## config.mk

```make
export PLATFORM = ihp-sg13g2
export DESIGN_NAME = ext_databus_arbiter
export DESIGN_NICKNAME = d
export VERILOG_FILES = /design/src/rtl/ext_databus_arbiter_pkg.sv /design/src/rtl/ext_databus_arbiter_rr_select.sv /design/src/rtl/ext_databus_arbiter.sv
export SDC_FILE = /design/constraint.sdc
export NUM_CORES = 1
export LEC_CHECK = 0
export BUFFER_PORTS_ARGS = -buffer_cell sg13g2_buf_2
export CAP_MARGIN = 20
export CORE_MARGIN = 20
export CORE_UTILIZATION = 38
export DETAILED_ROUTE_END_ITERATION = 16
export PLACE_DENSITY = 0.89
export SLEW_MARGIN = 20
export SYNTH_ARGS = -nofsm -noshare
export SYNTH_HDL_FRONTEND = slang
export SYNTH_HIERARCHICAL = 1
export SYNTH_SLANG_ARGS = --single-unit
```

## constraint.sdc

```tcl
create_clock -name clk -period 1.51 [get_ports clk]
set_input_delay 0.302 -clock clk [delete_from_list [all_inputs] [get_ports clk]]
set_output_delay 0.302 -clock clk [all_outputs]
set_load 0.005 [all_outputs]
```

## src/rtl/ext_databus_arbiter_pkg.sv

```systemverilog
// ---------------------------------------------------------------------------
// ext_databus_arbiter_pkg
// Shared definitions for the external databus arbiter:
//   IO_ADDR_W     - default system databus address width
//   ARB_STATES_W  - width of the arbiter state register
//   arb_state_t   - ARB_IDLE (no owner) / ARB_BUSY (one master owns the bus)
//   wrap_inc()    - index increment with explicit modulo-n wrap
// ---------------------------------------------------------------------------
package ext_databus_arbiter_pkg;

   localparam int IO_ADDR_W    = 32;
   localparam int ARB_STATES_W = 2;

   typedef enum logic [ARB_STATES_W-1:0] {
      ARB_IDLE = 2'd0,
      ARB_BUSY = 2'd1
   } arb_state_t;

   // Next index modulo n; the wrap is explicit so non-power-of-two n works.
   function automatic int wrap_inc(input int idx, input int n);
      return ((idx + 32'sd1) >= n) ? 32'sd0 : (idx + 32'sd1);
   endfunction

endpackage

```

## src/rtl/ext_databus_arbiter_rr_select.sv

```systemverilog
// ---------------------------------------------------------------------------
// ext_databus_arbiter_rr_select
// Combinational rotating-priority search. Scans req starting at ptr,
// then ptr+1, ... wrapping at N_MASTERS, and returns the first hit.
// Ports:
//   req  in  N_MASTERS  request vector
//   ptr  in  IDX_W      highest-priority index (must be < N_MASTERS)
//   idx  out IDX_W      first requesting index found (0 when none)
//   any  out 1          at least one request is present
// ---------------------------------------------------------------------------
module ext_databus_arbiter_rr_select
#(
   parameter int N_MASTERS = 4,
   parameter int IDX_W     = 2
)
(
   input  logic [N_MASTERS-1:0] req,
   input  logic [IDX_W-1:0]     ptr,
   output logic [IDX_W-1:0]     idx,
   output logic                 any
);

   localparam logic [IDX_W:0] L_N = (IDX_W+1)'(N_MASTERS);

   logic [IDX_W:0] w_cand;

   // First-hit search over the rotated request vector.
   always_comb begin
      idx    = {IDX_W{1'b0}};
      any    = 1'b0;
      w_cand = {(IDX_W+1){1'b0}};
      for (int k = 0; k < N_MASTERS; k++) begin
         w_cand = {1'b0, ptr} + (IDX_W+1)'(k);
         // ptr+k is at most 2*N_MASTERS-2, so one subtraction wraps it.
         if (w_cand >= L_N) begin
            w_cand = w_cand - L_N;
         end else begin
            w_cand = w_cand;
         end
         if (!any && req[w_cand[IDX_W-1:0]]) begin
            any = 1'b1;
            idx = w_cand[IDX_W-1:0];
         end else begin
            any = any;
            idx = idx;
         end
      end
   end

endmodule

```

## src/rtl/ext_databus_arbiter.sv

```systemverilog
// ---------------------------------------------------------------------------
// ext_databus_arbiter
// Round-robin arbiter merging N single-beat valid/ready request ports of the
// external address generators onto one system databus. A grant is held for
// at most 2**BURST_W accepted beats, then released with one idle cycle.
// Ports:
//   clk, rst           clock; asynchronous active-high reset
//   m_valid/m_addr/m_wdata/m_wstrb  per-master request (packed i*W +: W)
//   m_ready            per-master accept (combinational, at most one high)
//   m_rdata            read data broadcast to all masters (= s_rdata)
//   s_valid/s_addr/s_wdata/s_wstrb  system databus request
//   s_ready, s_rdata   system databus accept and read data
//   grant              one-hot current owner, zero when idle
//   busy               high while a master owns the bus
// ---------------------------------------------------------------------------
module ext_databus_arbiter
   import ext_databus_arbiter_pkg::*;
#(
   parameter int N_MASTERS = 4,
   parameter int DATA_W    = 32,
   parameter int ADDR_W    = IO_ADDR_W,
   parameter int BURST_W   = 4
)
(
   input  logic                          clk,
   input  logic                          rst,
   input  logic [N_MASTERS-1:0]          m_valid,
   input  logic [N_MASTERS*ADDR_W-1:0]   m_addr,
   input  logic [N_MASTERS*DATA_W-1:0]   m_wdata,
   input  logic [N_MASTERS*DATA_W/8-1:0] m_wstrb,
   output logic [N_MASTERS-1:0]          m_ready,
   output logic [DATA_W-1:0]             m_rdata,
   output logic                          s_valid,
   output logic [ADDR_W-1:0]             s_addr,
   output logic [DATA_W-1:0]             s_wdata,
   output logic [DATA_W/8-1:0]           s_wstrb,
   input  logic                          s_ready,
   input  logic [DATA_W-1:0]             s_rdata,
   output logic [N_MASTERS-1:0]          grant,
   output logic                          busy
);

   localparam int IDX_W  = (N_MASTERS > 1) ? $clog2(N_MASTERS) : 1;
   localparam int STRB_W = DATA_W / 8;

   arb_state_t          r_state;
   arb_state_t          w_state_nxt;
   logic [IDX_W-1:0]    r_gnt_idx;
   logic [IDX_W-1:0]    r_ptr;
   logic [BURST_W-1:0]  r_beat_cnt;

   logic [IDX_W-1:0]    w_sel_idx;
   logic                w_any;
   logic                w_hit;
   logic                w_own_valid;
   logic [ADDR_W-1:0]   w_own_addr;
   logic [DATA_W-1:0]   w_own_wdata;
   logic [STRB_W-1:0]   w_own_wstrb;
   logic                w_accept;
   logic                w_release;

   ext_databus_arbiter_rr_select #(
      .N_MASTERS (N_MASTERS),
      .IDX_W     (IDX_W)
   ) u_rr_select (
      .req (m_valid),
      .ptr (r_ptr),
      .idx (w_sel_idx),
      .any (w_any)
   );

   assign m_rdata = s_rdata;

   // AND-OR mux of the owning master's request fields.
   always_comb begin
      w_hit       = 1'b0;
      w_own_valid = 1'b0;
      w_own_addr  = {ADDR_W{1'b0}};
      w_own_wdata = {DATA_W{1'b0}};
      w_own_wstrb = {STRB_W{1'b0}};
      for (int i = 0; i < N_MASTERS; i++) begin
         w_hit       = (r_gnt_idx == IDX_W'(i));
         w_own_valid = w_own_valid | (m_valid[i] & w_hit);
         w_own_addr  = w_own_addr  | (m_addr[i*ADDR_W +: ADDR_W] & {ADDR_W{w_hit}});
         w_own_wdata = w_own_wdata | (m_wdata[i*DATA_W +: DATA_W] & {DATA_W{w_hit}});
         w_own_wstrb = w_own_wstrb | (m_wstrb[i*STRB_W +: STRB_W] & {STRB_W{w_hit}});
      end
   end

   // Next-state and bus outputs.
   always_comb begin
      w_state_nxt = r_state;
      s_valid     = 1'b0;
      s_addr      = {ADDR_W{1'b0}};
      s_wdata     = {DATA_W{1'b0}};
      s_wstrb     = {STRB_W{1'b0}};
      m_ready     = {N_MASTERS{1'b0}};
      grant       = {N_MASTERS{1'b0}};
      busy        = 1'b0;
      w_accept    = 1'b0;
      w_release   = 1'b0;
      case (r_state)
         ARB_IDLE: begin
            if (w_any) begin
               w_state_nxt = ARB_BUSY;
            end else begin
               w_state_nxt = ARB_IDLE;
            end
         end
         ARB_BUSY: begin
            busy               = 1'b1;
            grant[r_gnt_idx]   = 1'b1;
            s_valid            = w_own_valid;
            s_addr             = w_own_addr;
            s_wdata            = w_own_wdata;
            s_wstrb            = w_own_valid ? w_own_wstrb : {STRB_W{1'b0}};
            m_ready[r_gnt_idx] = s_ready & w_own_valid;
            w_accept           = w_own_valid & s_ready;
            // A pending (valid, not ready) beat can never release, so the
            // grant is frozen for the whole slave stall.
            w_release          = !w_own_valid ||
                                 (w_accept && (r_beat_cnt == {BURST_W{1'b1}}));
            if (w_release) begin
               w_state_nxt = ARB_IDLE;
            end else begin
               w_state_nxt = ARB_BUSY;
            end
         end
         default: begin
            w_state_nxt = ARB_IDLE;
         end
      endcase
   end

   // State, owner, priority pointer and beat counter registers.
   always_ff @(posedge clk or posedge rst) begin
      if (rst) begin
         r_state    <= ARB_IDLE;
         r_gnt_idx  <= {IDX_W{1'b0}};
         r_ptr      <= {IDX_W{1'b0}};
         r_beat_cnt <= {BURST_W{1'b0}};
      end else begin
         r_state <= w_state_nxt;
         case (r_state)
            ARB_IDLE: begin
               if (w_any) begin
                  r_gnt_idx  <= w_sel_idx;
                  r_beat_cnt <= {BURST_W{1'b0}};
               end
            end
            ARB_BUSY: begin
               if (w_release) begin
                  r_ptr      <= IDX_W'(wrap_inc(int'(r_gnt_idx), N_MASTERS));
                  r_beat_cnt <= {BURST_W{1'b0}};
               end else if (w_accept) begin
                  r_beat_cnt <= r_beat_cnt + BURST_W'(1'b1);
               end
            end
            default: begin
               r_beat_cnt <= {BURST_W{1'b0}};
            end
         endcase
      end
   end

endmodule
```

* Word level (Yosys, flattened, before mapping) *
Cells that the tools add are included.

word-level totals
  output and inout port bits = 110
  word-level logic and storage cells = 116
  register bits = 10
  bits of input ports = 311

operators by class
  multiplexer cells = 40
  magnitude comparators = 11
  add/sub/neg operators = 9
  equal/unequal tests = 7
  reductions and logical operators = 15
  bitwise operators = 30

operators by type and width
  operator               count
  $and A32 B32 Y32       8
  $or A32 B32 Y32        6
  $mux W32               2
  $mux W4                7
  $and A4 B4 Y4          5
  $mux W2                9
  $lt A2 B3 Y1 const B   5
  $mux W1                15
  $ge A3 B3 Y1 const B   4
  $or A4 B4 Y4           3
  $bmux W1 S2            4
  $pmux W4 S2            1
  $sub A2 B1 Y2 const B  4
  $add A2 B1 Y3 const B  2
  $add A2 B2 Y3 const B  2
  $reduce_and A2 Y1      3
  $and A1 B1 Y1          5
  $logic_and A1 B1 Y1    5
  $add A4 B1 Y4 const B  1
  $eq A2 B1 Y1 const B   2
  $eq A2 B2 Y1 const B   2
  $eq A4 B4 Y1 const B   1
  $logic_not A1 Y1       4
  $logic_not A2 Y1       2
  8 further kinds        10

* Logic depth before layout (Yosys ltp) *
Gate-level depths: netlist of run 1.

  depth after elaboration = 16
  gate-level depth with buffers = 7
  depth with buffers taken out = 5

* Modules after synthesis *
The synthesis of run 1 kept the hierarchy.

modules (own cells, without submodules)
  module                         sequential area each (µm²)  cells an instance  area an instance (µm²)  instances
  ext_databus_arbiter            440.9                       257                4,820.8                 1
  ext_databus_arbiter_rr_select  0.0                         14                 136.1                   1

* Least setup slack after synthesis of run 1 *
OpenSTA, ideal clock, no wires.

  path kind = register to output
  start point = register r_gnt_idx[0]
  end point = output port s_addr[10]
  slack = 0.449 ns
  buffers on the path = 3
  data required time = 1.208 ns
  stages on the path, launching flop included = 6
  data arrival time = 0.759 ns
  cells stage by stage = dfrbpq_1 -> buf_8 -> buf_8 -> buf_8 -> mux4_1 -> and2_1

between the ends
  word-level cells in the longest chain between the ends = 6
  elaborated cells on any way between the ends = 12
  those cells by class = 3 x eq/ne; 1 x mux; 7 x bitwise; 1 x reduce/logical

RTL lines
  element                                                  RTL line                    text
  start: declaration                                       ext_databus_arbiter.sv:48   logic [IDX_W-1:0] r_gnt_idx;
  start signal: assignment                                 ext_databus_arbiter.sv:139  r_gnt_idx <= {IDX_W{1'b0}};
  start signal: assignment                                 ext_databus_arbiter.sv:147  r_gnt_idx <= w_sel_idx;
  $eq A2 B1 Y1 / $logic_not A2 Y1 (equally long branches)  ext_databus_arbiter.sv:82   w_hit = (r_gnt_idx == IDX_W'(i));
  $and A32 B32 Y32                                         ext_databus_arbiter.sv:84   w_own_addr = w_own_addr | (m_addr[i*ADDR_W +: ADDR_W] & {ADDR_W{w_hit}});
  $or A32 B32 Y32 (2 in a row)                             ext_databus_arbiter.sv:84
  $or A32 B32 Y32 (*)                                      ext_databus_arbiter.sv:84
  $mux W32 (*)                                             ext_databus_arbiter.sv:102  case (r_state)
  end: declaration                                         ext_databus_arbiter.sv:34   output logic [ADDR_W-1:0] s_addr,

Every way passes the cells marked *; elsewhere a longest branch is shown, timed or not.

* Worst setup path in the final report of run 1 *
  start point = register r_gnt_idx[0]
  end point = output port s_wdata[16]

between the ends
  word-level cells in the longest chain between the ends = 6
  elaborated cells on any way between the ends = 12
  those cells by class = 3 x eq/ne; 1 x mux; 7 x bitwise; 1 x reduce/logical

RTL lines
  element                                                  RTL line                    text
  $eq A2 B1 Y1 / $logic_not A2 Y1 (equally long branches)  ext_databus_arbiter.sv:82
  $and A32 B32 Y32                                         ext_databus_arbiter.sv:85   w_own_wdata = w_own_wdata | (m_wdata[i*DATA_W +: DATA_W] & {DATA_W{w_hit}});
  $or A32 B32 Y32 (2 in a row)                             ext_databus_arbiter.sv:85
  $or A32 B32 Y32 (*)                                      ext_databus_arbiter.sv:85
  $mux W32 (*)                                             ext_databus_arbiter.sv:102
  end: declaration                                         ext_databus_arbiter.sv:35   output logic [DATA_W-1:0] s_wdata,

Marked as above.

==> results of run 1 <==
[power groups by stage]
stage               logic, mW  clock network (mW)  registers [mW]
global placement         4.59                   0           0.489
floorplan                3.28                   0           0.473
detailed placement       4.71                   0           0.492
finish                   4.81               0.133           0.487
global route             5.05               0.144           0.498
CTS                      4.73               0.134           0.488
[through the flow]
stage | cell area (µm²) | power (mW) | setup TNS (ps) | setup slack [ps] | util, %
detailed placement | 7960 | 5.21 | 0 | 152 | 63.9
global placement | 7960 | 5.08 | 0 | 226 | 63.9
CTS | 8020 | 5.35 | 0 | 6.02 | 64.3
global route | 8080 | 5.70 | -4.41 | -3.99 | 64.8
floorplan | 4960 | 3.76 | 0 | 449 | -
finish | 8080 | 5.43 | 0 | 76.1 | 64.8
[sequential cells by signal, indices dropped and copies added (netlist names)]
name / cells
r_beat_cnt: 4
r_state: 1
r_ptr: 2
r_gnt_idx: 2
[per-layer routing]
layer	vias up	track usage [%]	part of all wire [%]
Metal4	4	1.06	4.7
Metal1	1758	-	-
Metal3	176	22.5	50
Metal2	1713	28.5	45
Metal5	-	0	0.050
[critical path, cell delays in order (launching register included)]
cell and delay, ps:
dfrbpq_1 220, buf_8 110, buf_2 170, mux4_1 260, and2_1 110, buf_2 90
[synthesized netlist by cell type]
cell type	count
and3_1	3
a22oi_1	1
and2_1	70
mux4_1	68
buf_4	3
a221oi_1	2
mux2_1	5
a21oi_1	6
and4_2	1
dfrbpq_1	9
xor2_1	1
buf_8	9
nand2b_1	7
nor2b_2	1
nor2_1	1
or4_1	1
mux2_2	2
inv_1	7
nor2b_1	6
and4_1	2
a21o_1	2
o21ai_1	2
inv_2	1
buf_1	45
xnor2_1	2
nand3_1	4
buf_2	3
nand2_1	7
[layout make-up]
type	count	area, µm²	area share, %
clock buffer	3	43.5	0.539
clock inverter	1	5.44	0.0674
inverter	8	45.4	0.562
multi-input combinational	194	3860	47.8
sequential	9	441	5.46
timing repair buffer	399	3680	45.6
[final timing paths]
path | from | end | slack [ps] | cells after the start
min in group asynchronous | rst | r_beat_cnt[0]$_DFFE_PP0P_ | 430 | 2
max reg2reg | r_state[0]$_DFF_PP0_ | r_ptr[1]$_DFFE_PP0P_ | 400 | 5
max | r_gnt_idx[0]$_DFFE_PP0P_ | s_wdata[16] | 80 | 5
min reg2reg | r_beat_cnt[1]$_DFFE_PP0P_ | r_beat_cnt[1]$_DFFE_PP0P_ | 330 | 2
max in group asynchronous | rst | r_gnt_idx[0]$_DFFE_PP0P_ | 870 | 3
min | r_beat_cnt[1]$_DFFE_PP0P_ | r_beat_cnt[1]$_DFFE_PP0P_ | 330 | 2
[repair_timing]
action                     in CTS  in global routing
setup buffers                   0                  1
pin swaps                       0                  1
resized for setup               1                  7
setup endpoints to repair       1                 21
[cell families after synthesis]
kind of cell | Yosys count | synth area share [%]
AO/OA/AOI/OAI | 13 | 2.78
XOR/XNOR | 3 | 0.878
buffers and inverters | 68 | 13.2
flip-flops | 9 | 8.89
multiplexers | 75 | 54.9
AND/OR/NAND/NOR | 103 | 19.3
==> flow_summary.toml, run 1 <==
[critical_path]
cp_data_required_time_ps = 1210
critPathLaunchType = "flip-flop"
worstPathArrival_ps = 1130
crit_type = "reg -> out"
cp_max_fo = 8
worst_setup_path_end_kind = "primary output"

[placement]
dpl.cell_count = 609
port-buffer-count = 356
gp_congestion = 0.702
dp_hpwl_um = 21900

[clocking]
insertion_delay_ps = 170
holdBufCountCts = 0
cts_buffer_depth = 2
cts_tree = "done"
numCtsBuffers = 3
root_buffer = "buf_4"
numClockSinks = 9
htreeDepth = 1
cts.clk_slew.worst_paths_ps = 40

[routing]
metal2Wirelength_um = 10800
dr.pass1.iters = 4
drc_errors = 0
postRouteAntennaNets = 0
wl_metal3_um = 12000
first_iter_violations = 208
vias_per_cell = 5.95
drt_wl_total_um = 24000
wl_metal4_um = 1130
vias = 3651
post_drt_wl_per_cell_um = 39.0

[logic_synthesis]
syn_inst = 271
synthDistinctLibCells = 28
syn_nets = 582
syn_area_per_cell_um2 = 18.3
synth_area_leaders = "mux4_1 (52%), and2_1 (13%), dfrbpq_1 (8.9%)"
yosys_register_bits = 9
syn-cell-area_mm2 = 0.00496
yosysTopAreaCellShare_pct = 52.3
synth_top_cell_by_area = "mux4_1"
seq_area_frac_synth_pct = 8.89
ys_warn_count = 4

[sta]
whs_ps = 326
relSlewSlack_pct = 90.0
worst_pin_slew_ps = 251
finalCritPeriodShare_pct = 95.0
rsz0062_at_grt = "yes"
fin_skew_ps = 3.96
drv_fanout = 0
setup_viol = 0
slew_viol_final = 0
period_needed_ps = 1430
fmax_mhz = 697
final-hold-violation-count = 0

[final_layout]
most-common-layout-cells = "buf_2 (363), and2_1 (70), mux4_1 (68), buf_1 (25)"
finalNetCount = 926
syn2layout_area_growth_pct = 62.9
antennaDiodeCount = 0
fill_cells = 609
drive_gt1_share_pct = 62.2
final_cells = 614
layout_commonest_cell = "buf_2"

[power_and_ir_drop]
p_per_area_mw_per_mm2 = 673
p_seq_share_pct = 9.0
power_frac_comb_pct = 88.6
leakage_nw = 353
switchingPower_mw = 1.90
clkPwrFrac_pct = 2.4
switching_share_pct = 35.0
p_int_mw = 3.53
irDropWorstVdd_v = 0.00456

[floorplanning]
core-area_mm2 = 0.0125
num_rows = 29
start_util_pct = 39.7
num_tap_cells = 0
die_x_um = 154
fp.dieArea_mm2 = 0.0238
io_pins = 421
die_h_um = 154

[global_routing]
gr-usage-all-layers_pct = 12.8
grt_pass1_vias = 3873
grt_pass1_wl_um = 32900
antenna_found_initial = 0
grt_overflow = 0
grt_max_degree = 9

[flow_run]
max-cap-violations = 0

[run_status]
status = "completed"

[min_path]
min-delay-path-class = "reg -> reg"
Note: power is estimated with default switching activity, not from simulation.
==> run 2: changes to the inputs <==
--- a/config.mk
+++ b/config.mk
@@ -11,7 +11,8 @@
 export CORE_UTILIZATION = 38
 export DETAILED_ROUTE_END_ITERATION = 16
 export PLACE_DENSITY = 0.89
-export SLEW_MARGIN = 20
+export REMOVE_ABC_BUFFERS = 1
+export SLEW_MARGIN = 25
 export SYNTH_ARGS = -nofsm -noshare
 export SYNTH_HDL_FRONTEND = slang
 export SYNTH_HIERARCHICAL = 1
==> run 2 against run 1 <==
  * Hold slack better by 4.6 ps
  * Fmax up 0.87%
  * Count of clock-buffer cells in the layout unchanged
  * Sequential cell count unchanged
  * Cell area down 0.18%
  * Sequential share of layout area up 0.055 points
  * Global-route usage up 1.4 points
  * Core utilization down 0.12 points
  * Register-to-register slack better by 50 ps
  * Largest cell class unchanged
  * Final cell count down 0.65%
  * Highest routed layer unchanged
==> flow_summary.toml, run 2 (synthesized netlist as in run 1, its figures left out) <==
[run_status]
status = "completed"

[floorplanning]
die_h_um = 154
num_tap_cells = 0
num_rows = 29
die_x_um = 154
fp.dieArea_mm2 = 0.0238
core-area_mm2 = 0.0125
start_util_pct = 39.7
io_pins = 421

[routing]
drc_errors = 0
vias = 3711
first_iter_violations = 238
dr.pass1.iters = 4
vias_per_cell = 6.08
post_drt_wl_per_cell_um = 43.2
postRouteAntennaNets = 0
drt_wl_total_um = 26300

[critical_path]
worst_setup_path_end_kind = "primary output"
worstSetupPathDepth = 5
crit_type = "reg -> out"
critPathLaunchType = "flip-flop"
cpLargestDelayFamily = "buffers and inverters"
worstRegToRegCells = 5
worstPathArrival_ps = 1120
cp_data_required_time_ps = 1210
slowest_delay_ps = 280
critical_path.cell_chain = "buf_2 > buf_2 > buf_1 > and2_1 > buf_2"
worst_path_max_delay_cell = "dfrbpq_1"
cp_max_fo = 8
cp.buffers_inverters = 4
worst_path_most_repeated_cell = "buf_2"

[final_layout]
drive_gt1_share_pct = 63.9
regMostFlops = "r_beat_cnt"
most-common-layout-cells = "buf_2 (369), and2_1 (70), mux4_1 (68), buf_1 (15), buf_4 (9)"
layout_commonest_cell = "buf_2"
top_regs = "r_beat_cnt (4), r_gnt_idx (2), r_ptr (2)"
finalNetCount = 922
syn2layout_area_growth_pct = 62.6
register_area_um2 = 445
largest_reg_flops = 4
final_cells = 610
fill_cells = 602
utilization_pct = 64.6
antennaDiodeCount = 0
finalInstanceArea_mm2 = 0.00806
multi_input_area_mm2 = 0.00386

[clocking]
cts_tree = "done"
root_buffer = "buf_4"
numCtsBuffers = 3
numClockSinks = 9
holdBufCountCts = 0
cts_buffer_depth = 2
cts.clk_slew.worst_paths_ps = 40
insertion_delay_ps = 170
htreeDepth = 1

[placement]
dp_hpwl_um = 24100
port-buffer-count = 356
gp_congestion = 0.741
dp_slack_ps = 135
placed_cell_area_mm2 = 0.00798
dpl.cell_count = 605

[sta]
setup_ws_ps = 88.5
period_needed_ps = 1420
fmax_mhz = 703
finalCritPeriodShare_pct = 94.1
rsz0062_at_grt = "no"
final-hold-violation-count = 0
worst_pin_slew_ps = 248
relSlewSlack_pct = 90.1
drv_fanout = 0
fin_skew_ps = 0.460
setup_viol = 0
slew_viol_final = 0

[global_routing]
grt_max_degree = 9
antenna_found_initial = 0
grt_pass1_vias = 3941
gr-usage-all-layers_pct = 14.2
grt_overflow = 0
grt_pass1_wl_um = 35200

[power_and_ir_drop]
p_per_area_mw_per_mm2 = 679
irDropWorstVdd_v = 0.00863
leakage_nw = 355
p_total_mw = 5.48

[min_path]
min_path_cells = 1
min-delay-path-class = "reg -> reg"

[flow_run]
max-cap-violations = 0
## run 2: changes by cell type in the layout (fill, tap and decap cells not counted)
cell	before	now
buf_2	363	369
dfrbpq_2	0	2
buf_1	25	15
dfrbpq_1	9	7
## run 2: per-layer routing
metal   wire [µm]  vias up  share of wire [%]  GRT usage (%)
Metal5        176        -               0.67          0.373
Metal4       1630        6                6.2           1.64
Metal3      12500      182                 47           24.2
Metal2      12000     1779                 46           31.5
Metal1          -     1744                  -              -
## run 2: power breakdown
part	switching, mW	internal (mW)
Sequential	0.0909	0.440
Clock	0.0600	0.0749
Combinational	1.80	3.01
## run 2: worst paths after layout
kind / start / endpoint / slack, ps
max: r_state[0]$_DFF_PP0_ / s_addr[12] / 90
min: r_ptr[0]$_DFFE_PP0P_ / r_ptr[0]$_DFFE_PP0P_ / 330
max reg2reg: r_gnt_idx[0]$_DFFE_PP0P_ / r_ptr[1]$_DFFE_PP0P_ / 450
min reg2reg: r_ptr[0]$_DFFE_PP0P_ / r_ptr[0]$_DFFE_PP0P_ / 330
max in group asynchronous: rst / r_ptr[0]$_DFFE_PP0P_ / 860
min in group asynchronous: rst / r_state[0]$_DFF_PP0_ / 340
## run 2: layout make-up
type	count	share of cell area (%)
Clock inverter	1	0.0675
Inverter	8	0.563
Multi-Input combinational cell	194	47.9
Timing Repair Buffer	395	45.4
Clock buffer	3	0.540
Sequential cell	9	5.51
## run 2: per-stage QoR
stage	hold WS, ps	setup TNS [ps]
floorplan	284	-125790
global placement	299	0
detailed placement	319	0
CTS	332	0
global route	345	0
finish	331	0
## run 2: timing repair
action / CTS / global route
setup buffers: 0 / 1
pin swaps: 0 / 1
gates resized for setup: 3 / 6
setup endpoints to repair: 10 / 19
==> run 3: changes to the inputs <==
--- a/config.mk
+++ b/config.mk
@@ -7,10 +7,12 @@
 export LEC_CHECK = 0
 export BUFFER_PORTS_ARGS = -buffer_cell sg13g2_buf_2
 export CAP_MARGIN = 20
+export CELL_PAD_IN_SITES_DETAIL_PLACEMENT = 1
+export CELL_PAD_IN_SITES_GLOBAL_PLACEMENT = 2
 export CORE_MARGIN = 20
-export CORE_UTILIZATION = 38
+export CORE_UTILIZATION = 19
 export DETAILED_ROUTE_END_ITERATION = 16
-export PLACE_DENSITY = 0.89
+export PLACE_DENSITY_LB_ADDON = 0.1
 export REMOVE_ABC_BUFFERS = 1
 export SLEW_MARGIN = 25
 export SYNTH_ARGS = -nofsm -noshare
==> run 3 against run 2 <==
  * Global-route usage fell by 5.6 points
  * Combinational power fell by 1%
  * First-iteration DRC count fell by 71%
  * Highest routed layer unchanged
  * Routed wire length rose by 7.4%
  * Power rose by 0.23%
  * Critical path type unchanged
  * Via count fell by 6.9%
==> flow_summary.toml, run 3 (synthesized netlist as in run 1, its figures left out) <==
[run_status]
status = "completed"

[power_and_ir_drop]
irDropWorstVdd_v = 0.00823
p_per_area_mw_per_mm2 = 683
leakage_nw = 1100
p_total_mw = 5.49

[global_routing]
grt_overflow = 0
gr-usage-all-layers_pct = 8.57
grt_max_degree = 9
grt_pass1_wl_um = 36700
grt_pass1_vias = 3874
antenna_found_initial = 0

[floorplanning]
fp.dieArea_mm2 = 0.0406
num_rows = 42
io_pins = 421
die_x_um = 202
core-area_mm2 = 0.0256
num_tap_cells = 0
start_util_pct = 19.4
die_h_um = 202

[clocking]
cts_buffer_depth = 2
holdBufCountCts = 0
cts_tree = "done"
numClockSinks = 9
htreeDepth = 1
insertion_delay_ps = 120
numCtsBuffers = 3
cts.clk_slew.worst_paths_ps = 20
root_buffer = "buf_8"

[sta]
slew_viol_final = 0
final-hold-violation-count = 0
drv_fanout = 0
relSlewSlack_pct = 90.5
setup_viol = 0
period_needed_ps = 1440
fmax_mhz = 692
rsz0062_at_grt = "yes"
worst_pin_slew_ps = 239
tns_ps = 0
finalCritPeriodShare_pct = 95.7
fin_skew_ps = 0.166

[final_layout]
layout_commonest_cell = "buf_2"
finalNetCount = 923
finalInstanceArea_mm2 = 0.00804
largest_reg_flops = 4
drive_gt1_share_pct = 62.7
most-common-layout-cells = "buf_2 (367), and2_1 (70), mux4_1 (68), buf_1 (21), dfrbpq_1 (9)"
antennaDiodeCount = 0
final_cells = 611
top_regs = "r_beat_cnt (4), r_gnt_idx (2), r_ptr (2)"
regMostFlops = "r_beat_cnt"
fill_cells = 1930
syn2layout_area_growth_pct = 62.2
utilization_pct = 31.4

[routing]
postRouteAntennaNets = 0
vias = 3454
drt_wl_total_um = 28300
dr.pass1.iters = 4
drc_errors = 0
vias_per_cell = 5.65
post_drt_wl_per_cell_um = 46.3
first_iter_violations = 68

[placement]
dpl.cell_count = 607
placed_cell_area_mm2 = 0.00794
dp_hpwl_um = 25700
gp_congestion = 0.653
port-buffer-count = 356

[critical_path]
worst_path_most_repeated_cell = "buf_2"
crit_type = "reg -> out"
worst_path_max_delay_cell = "mux4_1"
cp_data_required_time_ps = 1210
slowest_delay_ps = 250
worstPathArrival_ps = 1140
critPathLaunchType = "flip-flop"
cp_max_fo = 8
critical_path.cell_chain = "buf_2 > buf_4 > mux4_1 > and2_1 > buf_2"
worst_setup_path_end_kind = "primary output"

[flow_run]
max-cap-violations = 0

[min_path]
min-delay-path-class = "reg -> reg"
## run 3: cell count changes in the layout (fill, tap and decap cells not counted)
cell,delta
buf_2,-2
dfrbpq_1,+2
buf_1,+6
buf_4,-3
dfrbpq_2,-2
## run 3: final timing paths
path | cells past startpoint | slack (ps) | endpoint | start
worst max-delay path | 5 | 70 | s_addr[5] | r_gnt_idx[0]$_DFFE_PP0P_
worst min-delay path | 2 | 310 | r_beat_cnt[2]$_DFFE_PP0P_ | r_beat_cnt[2]$_DFFE_PP0P_
worst max register to register | 5 | 390 | r_ptr[0]$_DFFE_PP0P_ | r_gnt_idx[0]$_DFFE_PP0P_
worst min register to register | 2 | 310 | r_beat_cnt[2]$_DFFE_PP0P_ | r_beat_cnt[2]$_DFFE_PP0P_
max in group asynchronous | 3 | 820 | r_gnt_idx[0]$_DFFE_PP0P_ | rst
min in group asynchronous | 2 | 510 | r_beat_cnt[0]$_DFFE_PP0P_ | rst
## run 3: final cells by class
class                      instances  area [µm²]  area share, %
clock inverter                     1        5.44         0.0677
multi-input combinational        194        3860           48.0
inverter                           8        45.4          0.564
clock buffer                       3        70.8          0.880
sequential                         9         441           5.48
timing repair buffer             396        3620           45.0
## run 3: report_power, final
| group | total [mW] | switching, mW | internal (mW) |
|---|---|---|---|
| sequential | 0.512 | 0.0753 | 0.436 |
| combinational | 4.76 | 1.80 | 2.96 |
| clock | 0.215 | 0.0656 | 0.148 |
| total | 5.49 | 1.95 | 3.54 |
## run 3: critical path, delay by kind of cell, from the launching register on
family	cells	cell delay (ps)
buf+inv	3	470
flops	1	220
mux	1	250
simple gates	1	90
## run 3: stage by stage
step	hold slack, ps	setup WS (ps)
final	311	65.5
after global routing	351	-0.0790
after floorplan	284	-1620
after detailed placement	305	128
after CTS	313	11.3
after global placement	300	172
## run 3: repair_timing
| item | CTS | global route |
|---|---|---|
| setup buffers | 0 | 0 |
| endpoints found under the setup margin | 6 | 20 |
| gates resized for setup | 2 | 4 |
| endpoints found under the hold margin | 0 | 0 |
## run 3: routing by layer
metal / track usage (%) / wire, µm / up-vias
Metal1: - / - / 1753
Metal2: 21.5 / 15800 / 1679
Metal3: 13.5 / 12100 / 20
Metal4: 0 / 290 / 2
Metal5: 0.123 / 96 / -
